==> src/rtl/iq_mod_if.sv <==
// iq_mod_if: baseband sample handshake in, paced 4-bit IF samples out.
interface iq_mod_if;
    logic signed [7:0] I_BB;
    logic signed [7:0] Q_BB;
    logic              bb_valid;
    logic              bb_ready;
    logic              eoc;
    logic signed [3:0] I_IF;
    logic signed [3:0] Q_IF;
    logic              underflow;
    modport slave (input I_BB, Q_BB, bb_valid, output bb_ready, eoc, I_IF, Q_IF, underflow);
    modport master(output I_BB, Q_BB, bb_valid, input bb_ready, eoc, I_IF, Q_IF, underflow);
endinterface

==> src/rtl/iq_mod.sv <==
// iq_mod: buffers baseband I/Q, mixes to fs/4 and emits 4-bit IF samples every DIV clocks.
// Define IQ_MOD_UNDERFLOW_HOLD_EN to re-mix the last popped sample on underflow ticks.
module iq_mod #(
    parameter int DIV        = 5,
    parameter int FIFO_DEPTH = 4
) (
    input  logic     clk,
    input  logic     reset_n,
    iq_mod_if.slave  bb
);
    localparam int AW = $clog2(FIFO_DEPTH);
    localparam int CW = $clog2(DIV);

    logic        [CW-1:0] r_cnt;
    logic        [1:0]    r_ph;
    logic signed [7:0]    r_mem_i [FIFO_DEPTH];
    logic signed [7:0]    r_mem_q [FIFO_DEPTH];
    logic        [AW-1:0] r_wr;
    logic        [AW-1:0] r_rd;
    logic        [AW:0]   r_count;
    logic                 r_ready;
    logic                 r_eoc;
    logic                 r_uf;
    logic signed [3:0]    r_i_if;
    logic signed [3:0]    r_q_if;

    logic                 w_tick;
    logic                 w_push;
    logic                 w_empty;
    logic                 w_pop;
    logic        [AW:0]   w_count_nx;
    logic signed [7:0]    w_src_i;
    logic signed [7:0]    w_src_q;
    logic signed [8:0]    w_i9;
    logic signed [8:0]    w_q9;
    logic signed [8:0]    w_mix_i;
    logic signed [8:0]    w_mix_q;

    // Round half up then clamp; operand is 9 bits so -(-128) survives negation.
    function automatic logic signed [3:0] quant(input logic signed [8:0] x);
        logic signed [9:0] w;
        w = ($signed({x[8], x}) + 10'sd8) >>> 4;
        return (w > 10'sd7) ? 4'sb0111 : (w < -10'sd8) ? 4'sb1000 : w[3:0];
    endfunction

    assign w_tick     = r_cnt == CW'(DIV - 1);
    assign w_push     = bb.bb_valid && r_ready;
    assign w_empty    = r_count == '0;
    assign w_pop      = w_tick && !w_empty;
    assign w_count_nx = r_count + (AW+1)'(w_push) - (AW+1)'(w_pop);

`ifdef IQ_MOD_UNDERFLOW_HOLD_EN
    logic signed [7:0] r_hold_i;
    logic signed [7:0] r_hold_q;

    always_ff @(posedge clk or negedge reset_n) begin
        if (!reset_n) begin
            r_hold_i <= '0;
            r_hold_q <= '0;
        end else if (w_pop) begin
            r_hold_i <= r_mem_i[r_rd];
            r_hold_q <= r_mem_q[r_rd];
        end
    end

    assign w_src_i = w_empty ? r_hold_i : r_mem_i[r_rd];
    assign w_src_q = w_empty ? r_hold_q : r_mem_q[r_rd];
`else
    assign w_src_i = w_empty ? 8'sd0 : r_mem_i[r_rd];
    assign w_src_q = w_empty ? 8'sd0 : r_mem_q[r_rd];
`endif

    assign w_i9    = {w_src_i[7], w_src_i};
    assign w_q9    = {w_src_q[7], w_src_q};
    assign w_mix_i = (r_ph == 2'd0) ? w_i9 : (r_ph == 2'd1) ? -w_q9 : (r_ph == 2'd2) ? -w_i9 : w_q9;
    assign w_mix_q = (r_ph == 2'd0) ? w_q9 : (r_ph == 2'd1) ? w_i9 : (r_ph == 2'd2) ? -w_q9 : -w_i9;

    // Storage needs no reset: the cleared count makes old entries unreachable.
    always_ff @(posedge clk) begin
        if (w_push) begin
            r_mem_i[r_wr] <= bb.I_BB;
            r_mem_q[r_wr] <= bb.Q_BB;
        end
    end

    always_ff @(posedge clk or negedge reset_n) begin
        if (!reset_n) begin
            r_cnt   <= '0;
            r_ph    <= '0;
            r_wr    <= '0;
            r_rd    <= '0;
            r_count <= '0;
            r_ready <= 1'b0;
            r_eoc   <= 1'b0;
            r_uf    <= 1'b0;
            r_i_if  <= '0;
            r_q_if  <= '0;
        end else begin
            r_cnt   <= w_tick ? '0 : r_cnt + CW'(1);
            r_eoc   <= w_tick;
            r_uf    <= w_tick && w_empty;
            r_count <= w_count_nx;
            r_ready <= w_count_nx != (AW+1)'(FIFO_DEPTH);
            if (w_tick) begin
                r_ph   <= r_ph + 2'd1;
                r_i_if <= quant(w_mix_i);
                r_q_if <= quant(w_mix_q);
            end
            if (w_push)
                r_wr <= r_wr + AW'(1);
            if (w_pop)
                r_rd <= r_rd + AW'(1);
        end
    end

    assign bb.bb_ready  = r_ready;
    assign bb.eoc       = r_eoc;
    assign bb.I_IF      = r_i_if;
    assign bb.Q_IF      = r_q_if;
    assign bb.underflow = r_uf;
endmodule

==> src/flat_wrapper.sv <==
// flat-port wrapper written by rule: the top's interface ports become plain ports
module iq_mod_flat 
#(
    parameter int DIV        = 5,
    parameter int FIFO_DEPTH = 4
)
  (clk, reset_n, bb_I_BB, bb_Q_BB, bb_bb_valid, bb_bb_ready, bb_eoc, bb_I_IF, bb_Q_IF, bb_underflow);
  iq_mod_if bb_i ();
  input  logic clk;
  input  logic reset_n;
  input wire logic [$bits(bb_i.I_BB)-1:0] bb_I_BB;
  input wire logic [$bits(bb_i.Q_BB)-1:0] bb_Q_BB;
  input wire logic [$bits(bb_i.bb_valid)-1:0] bb_bb_valid;
  output wire logic [$bits(bb_i.bb_ready)-1:0] bb_bb_ready;
  output wire logic [$bits(bb_i.eoc)-1:0] bb_eoc;
  output wire logic [$bits(bb_i.I_IF)-1:0] bb_I_IF;
  output wire logic [$bits(bb_i.Q_IF)-1:0] bb_Q_IF;
  output wire logic [$bits(bb_i.underflow)-1:0] bb_underflow;
  assign bb_i.I_BB = bb_I_BB;
  assign bb_i.Q_BB = bb_Q_BB;
  assign bb_i.bb_valid = bb_bb_valid;
  assign bb_bb_ready = bb_i.bb_ready;
  assign bb_eoc = bb_i.eoc;
  assign bb_I_IF = bb_i.I_IF;
  assign bb_Q_IF = bb_i.Q_IF;
  assign bb_underflow = bb_i.underflow;
  iq_mod #(.DIV(DIV), .FIFO_DEPTH(FIFO_DEPTH)) u_core (.clk(clk), .reset_n(reset_n), .bb(bb_i));
endmodule
==> config.mk <==
export PLATFORM = asap7
export DESIGN_NAME = iq_mod_flat
export DESIGN_NICKNAME = d
export VERILOG_FILES = /design/src/rtl/iq_mod_if.sv /design/src/rtl/iq_mod.sv /design/src/flat_wrapper.sv
export SDC_FILE = /design/constraint.sdc
export NUM_CORES = 1
export LEC_CHECK = 0
export ABC_CLOCK_PERIOD_IN_PS = 810
export BUFFER_PORTS_ARGS = -buffer_cell BUFx2_ASAP7_75t_R
export CAP_MARGIN = 20
export CELL_PAD_IN_SITES_DETAIL_PLACEMENT = 1
export CELL_PAD_IN_SITES_GLOBAL_PLACEMENT = 1
export CORE_ASPECT_RATIO = 0.5
export CORE_MARGIN = 2.5
export CORE_UTILIZATION = 49
export CORNER = WC
export DETAILED_ROUTE_END_ITERATION = 10
export GPL_TIMING_DRIVEN = 1
export PLACE_DENSITY_LB_ADDON = 0.12
export SLEW_MARGIN = 25
export SYNTH_ARGS = -nofsm -noshare
export SYNTH_HDL_FRONTEND = slang
export SYNTH_SLANG_ARGS = --single-unit
==> constraint.sdc <==
# times in ps, capacitances in fF
create_clock -name clk -period 810 [get_ports clk]
set_clock_uncertainty 20 [all_clocks]
set_input_delay 81 -clock clk [delete_from_list [all_inputs] [get_ports clk]]
set_output_delay 81 -clock clk [all_outputs]
set_load 2 [all_outputs]
==> run_results.csv <==
group,metric,value,unit
outcome,outcome,"finished clean",
setup_path,critical_path_required,859,ps
synthesis,ys_top_cells_by_area,"DFFHQNx1, DFFASRHQNx1, NAND2x1",
floorplan,die_x,21.9,µm
floorplan,rows,30,
hold_path,hold_class,"in2async",
job,max_cap_viol_count,0,
clock_network,htreeDepth,3,
placement,hpwl,1.00,mm
sta,worst_pin_slew,215,ps
pwr,p_per_area,8720,nW/µm²
pwr,max-vdd-ir-drop,1.96,mV
pwr,pwr-share-comb,57.5,%
floorplan,die_y,13.5,µm
synthesis,synthDistinctLibCells,43,
sta,finalHoldViolCount,0,
global_route,grt_pass1_vias,4493,
pwr,power,0.679,mW
synthesis,syn_avg_cell_area,0.132,µm²
sta,max_freq,1360,MHz
placement,io_buffers,29,
setup_path,crit_family,"compound AO/OA/AOI/OAI gates",
layout,instances_no_fill,658,
layout,fin_nets,613,
synthesis,synth_flop_cell,"DFFHQNx1",
synthesis,syn_inst,530,
synthesis,syn_area,70.0,µm²
pwr,clockPowerShare,10.6,%
floorplan,io-pin-count,30,
setup_path,start_kind,"flip-flop",
drt,routed_wl,1.39,mm
synthesis,yosysTopAreaCell,"DFFHQNx1",
floorplan,dieArea,295,µm²
sta,relSlewSlack,32.9,%
synthesis,yosysSeqAreaShare,39.1,%
clock_network,root_buffer,"BUFx4",
setup_path,cp.buffers_inverters,1,
pwr,p_int,0.427,mW
synthesis,yosys_warnings,1,
layout,layout-drive-gt1-share,36.6,%
drt,vias,4685,
sta,setup_viol,0,
floorplan,core-area,136,µm²
layout,nFillCells,951,
floorplan,initial_core_util,51.3,%
clock_network,path_clk_slew,45,ps
drt,drtIter0Drc,106,
drt,antenna_left,0,
pwr,p_sw_share,37.0,%
setup_path,max_stage_delay,122,ps
pwr,p_sw,0.251,mW
sta,tns,0,ps
sta,post-route-min-period,734,ps
layout,area_growth,11.2,%
synthesis,synth_compound_gate_area_share,26.0,%
synthesis,synth_seq_cells,87,
setup_path,cp_cell_sequence,"INVx1 > OA211x2 > OR4x1 > AO21x1 > AO221x1 > NAND2x1 > AND4x2 > AO211x2 > AO221x2",
sta,fin_crit_sh,90.6,%
synthesis,synthSimpleGateAreaFrac,24.6,%
drt,drc,0,
clock_network,cts.sinks,87,
sta,slew_violations,0,
global_route,groute.usage.overall,5.77,%
pwr,p_leak,826,nW
global_route,grt_max_degree,33,
sta,holdWs,1.62,ps
setup_path,path_max_fanout,13,
layout,final_util,57.0,%
global_route,grt_pass1_wl,2.24,mm
drt,via_per_inst,7.12,
synthesis,synth_xor_area_share,3.67,%
drt,first_pass_iters,4,
setup_path,worst-setup-path-type,"reg2reg",
synthesis,synth_comb_area_leader,"compound AO/OA/AOI/OAI gates",
synthesis,synth_fa_ha_area_share,0.292,%
layout,insertedDiodeCount,0,
global_route,grt-ovfl-total,0,
clock_network,cts_resized,0,
sta,grt_setup_unrepaired,"no",
clock_network,cts_tree,"done",
synthesis,synth_top_cell_area_share,26.7,%
pwr,sequentialPowerShare,31.9,%
placement,gp_congestion,0.557,
clock_network,cts_buffers,9,
setup_path,cp_slowest_cell,"DFFASRHQNx1",
placement,dp.cells,621,
synthesis,synthArstFlopShare,26.4,%
clock_network,clk_latency,99,ps
setup_path,rrSetupSlack,76,ps
setup_path,arrival,783,ps
setup_path,end_kind,"flip-flop",
drt,drt-wirelength-per-cell,2.11,µm
clock_network,clk_path_buf_depth,2,
-- worst paths after layout --
check                                               from                             end  cells past startpoint
min                                              reset_n       u_core.r_cnt[2]$_DFF_PN0_                      2
min reg2reg                u_core.bb.I_IF[3]$_DFFE_PN0P_   u_core.bb.I_IF[3]$_DFFE_PN0P_                      1
min in group clk                              bb_I_BB[2]  u_core.r_mem_i[1][2]$_DFFE_PP_                      3
max reg2reg                   u_core.r_rd[1]$_DFFE_PN0P_   u_core.bb.Q_IF[1]$_DFFE_PN0P_                      9
max                           u_core.r_rd[1]$_DFFE_PN0P_   u_core.bb.Q_IF[1]$_DFFE_PN0P_                      9
max in group asynchronous                        reset_n   u_core.bb.I_IF[2]$_DFFE_PN0P_                      2
-- through the flow --
step | area, µm² | setup WS, ps
2_1_floorplan | 70.9 | 165
4_1_cts | 77.2 | 75.3
3_3_place_gp | 73.2 | 97.6
3_5_place_dp | 73.2 | 82.0
6_report | 77.8 | 75.8
5_1_grt | 77.8 | 45.4
-- synth_stat cells, types with 2 or more instances --
cell	n
DFFHQNx1	64
NAND2x1	64
AO21x1	49
INVx1	43
OA21x2	43
NOR2x1	42
AND2x2	34
BUFx2	27
OA211x2	26
DFFASRHQNx1	23
AND3x1	16
OR3x1	11
XNOR2x2	9
OR2x2	8
AO221x1	7
XOR2x2	7
AOI21x1	6
AOI211x1	5
NAND3x1	5
AO32x1	4
OA22x2	4
OAI21x1	4
AO211x2	3
BUFx3	3
NOR3x1	3
AND5x1	2
OR4x1	2
-- routing by layer --
layer | vias up | routed length [µm] | track usage, %
M3 | 165 | 618 | 10.7
M5 | 0 | 30 | 1.26
M4 | 29 | 95 | 1.89
M6 | 0 | 0 | 0
M7 | - | 0 | 0
M2 | 2587 | 643 | 14.1
M1 | 1904 | - | -
-- cell families (layout without fill, tap and decap cells) --
kind of cell,after synthesis,after routing
compound gates,161,161
xor+xnor,16,16
fa+ha+maj,1,1
buf+inv,75,121
flops,87,87
other cells,1,23
simple gates,189,189
-- state kept, by name, summed over array words and instances (netlist names) --
| register | cells |
|---|---|
| u_core.bb.Q_IF | 4 |
| u_core.r_wr | 2 |
| u_core.bb.I_IF | 4 |
| u_core.bb.underflow | 1 |
| u_core.r_count | 3 |
| u_core.r_mem_i | 32 |
| u_core.r_cnt | 3 |
| u_core.bb.eoc | 1 |
| u_core.r_ph | 2 |
| u_core.r_rd | 2 |
| u_core.r_mem_q | 32 |
| u_core.bb.bb_ready | 1 |
-- cell type report --
cell class	instances	area (µm²)	share of cell area [%]
Clock buffer	11	1.47	1.89
Clock inverter	5	1.24	1.59
Inverter	44	1.94	2.49
Multi-Input combinational cell	367	38.2	49.1
Sequential cell	87	27.4	35.2
Tap cell	60	1.75	2.25
Tie cell	23	1.01	1.29
Timing Repair Buffer	61	4.81	6.18
-- cells in the final DEF, fill, tap and decap left out, drive strengths merged, types with 4 or more instances in the layout --
cell type	n
AO21	49
OAI21	4
XNOR2	9
OA22	4
TIEHI	23
AOI21	6
OA211	26
NAND2	64
NOR2	42
OA21	43
AO221	8
OR2	8
XOR2	7
AND2	34
INV	46
AOI211	5
DFFASRHQN	23
NAND3	5
AND3	16
OR3	11
BUF	72
AO32	4
DFFHQN	64
-- power groups by stage --
stage | Clock (mW) | Sequential, mW | Combinational, mW
6_report | 0.0721 | 0.216 | 0.391
3_5_place_dp | 0 | 0.221 | 0.387
4_1_cts | 0.0731 | 0.217 | 0.389
2_1_floorplan | 0 | 0.218 | 0.348
5_1_grt | 0.0760 | 0.220 | 0.412
3_3_place_gp | 0 | 0.221 | 0.382
-- worst reg2reg max path: cells and delay by family, from the launching register on --
| kind | cells | stage delay, ps |
|---|---|---|
| compound gates | 5 | 317 |
| flops | 1 | 122 |
| simple gates | 3 | 170 |
| buf+inv | 1 | 79 |
-- timing repair --
action | 4_1_cts | 5_1_grt
setup endpoints to repair | 0 | 0
endpoints found under the hold margin | 83 | 0
setup buffers | 0 | 0
hold buffers | 17 | 0
No activity file was read; power rests on OpenSTA's default activity.
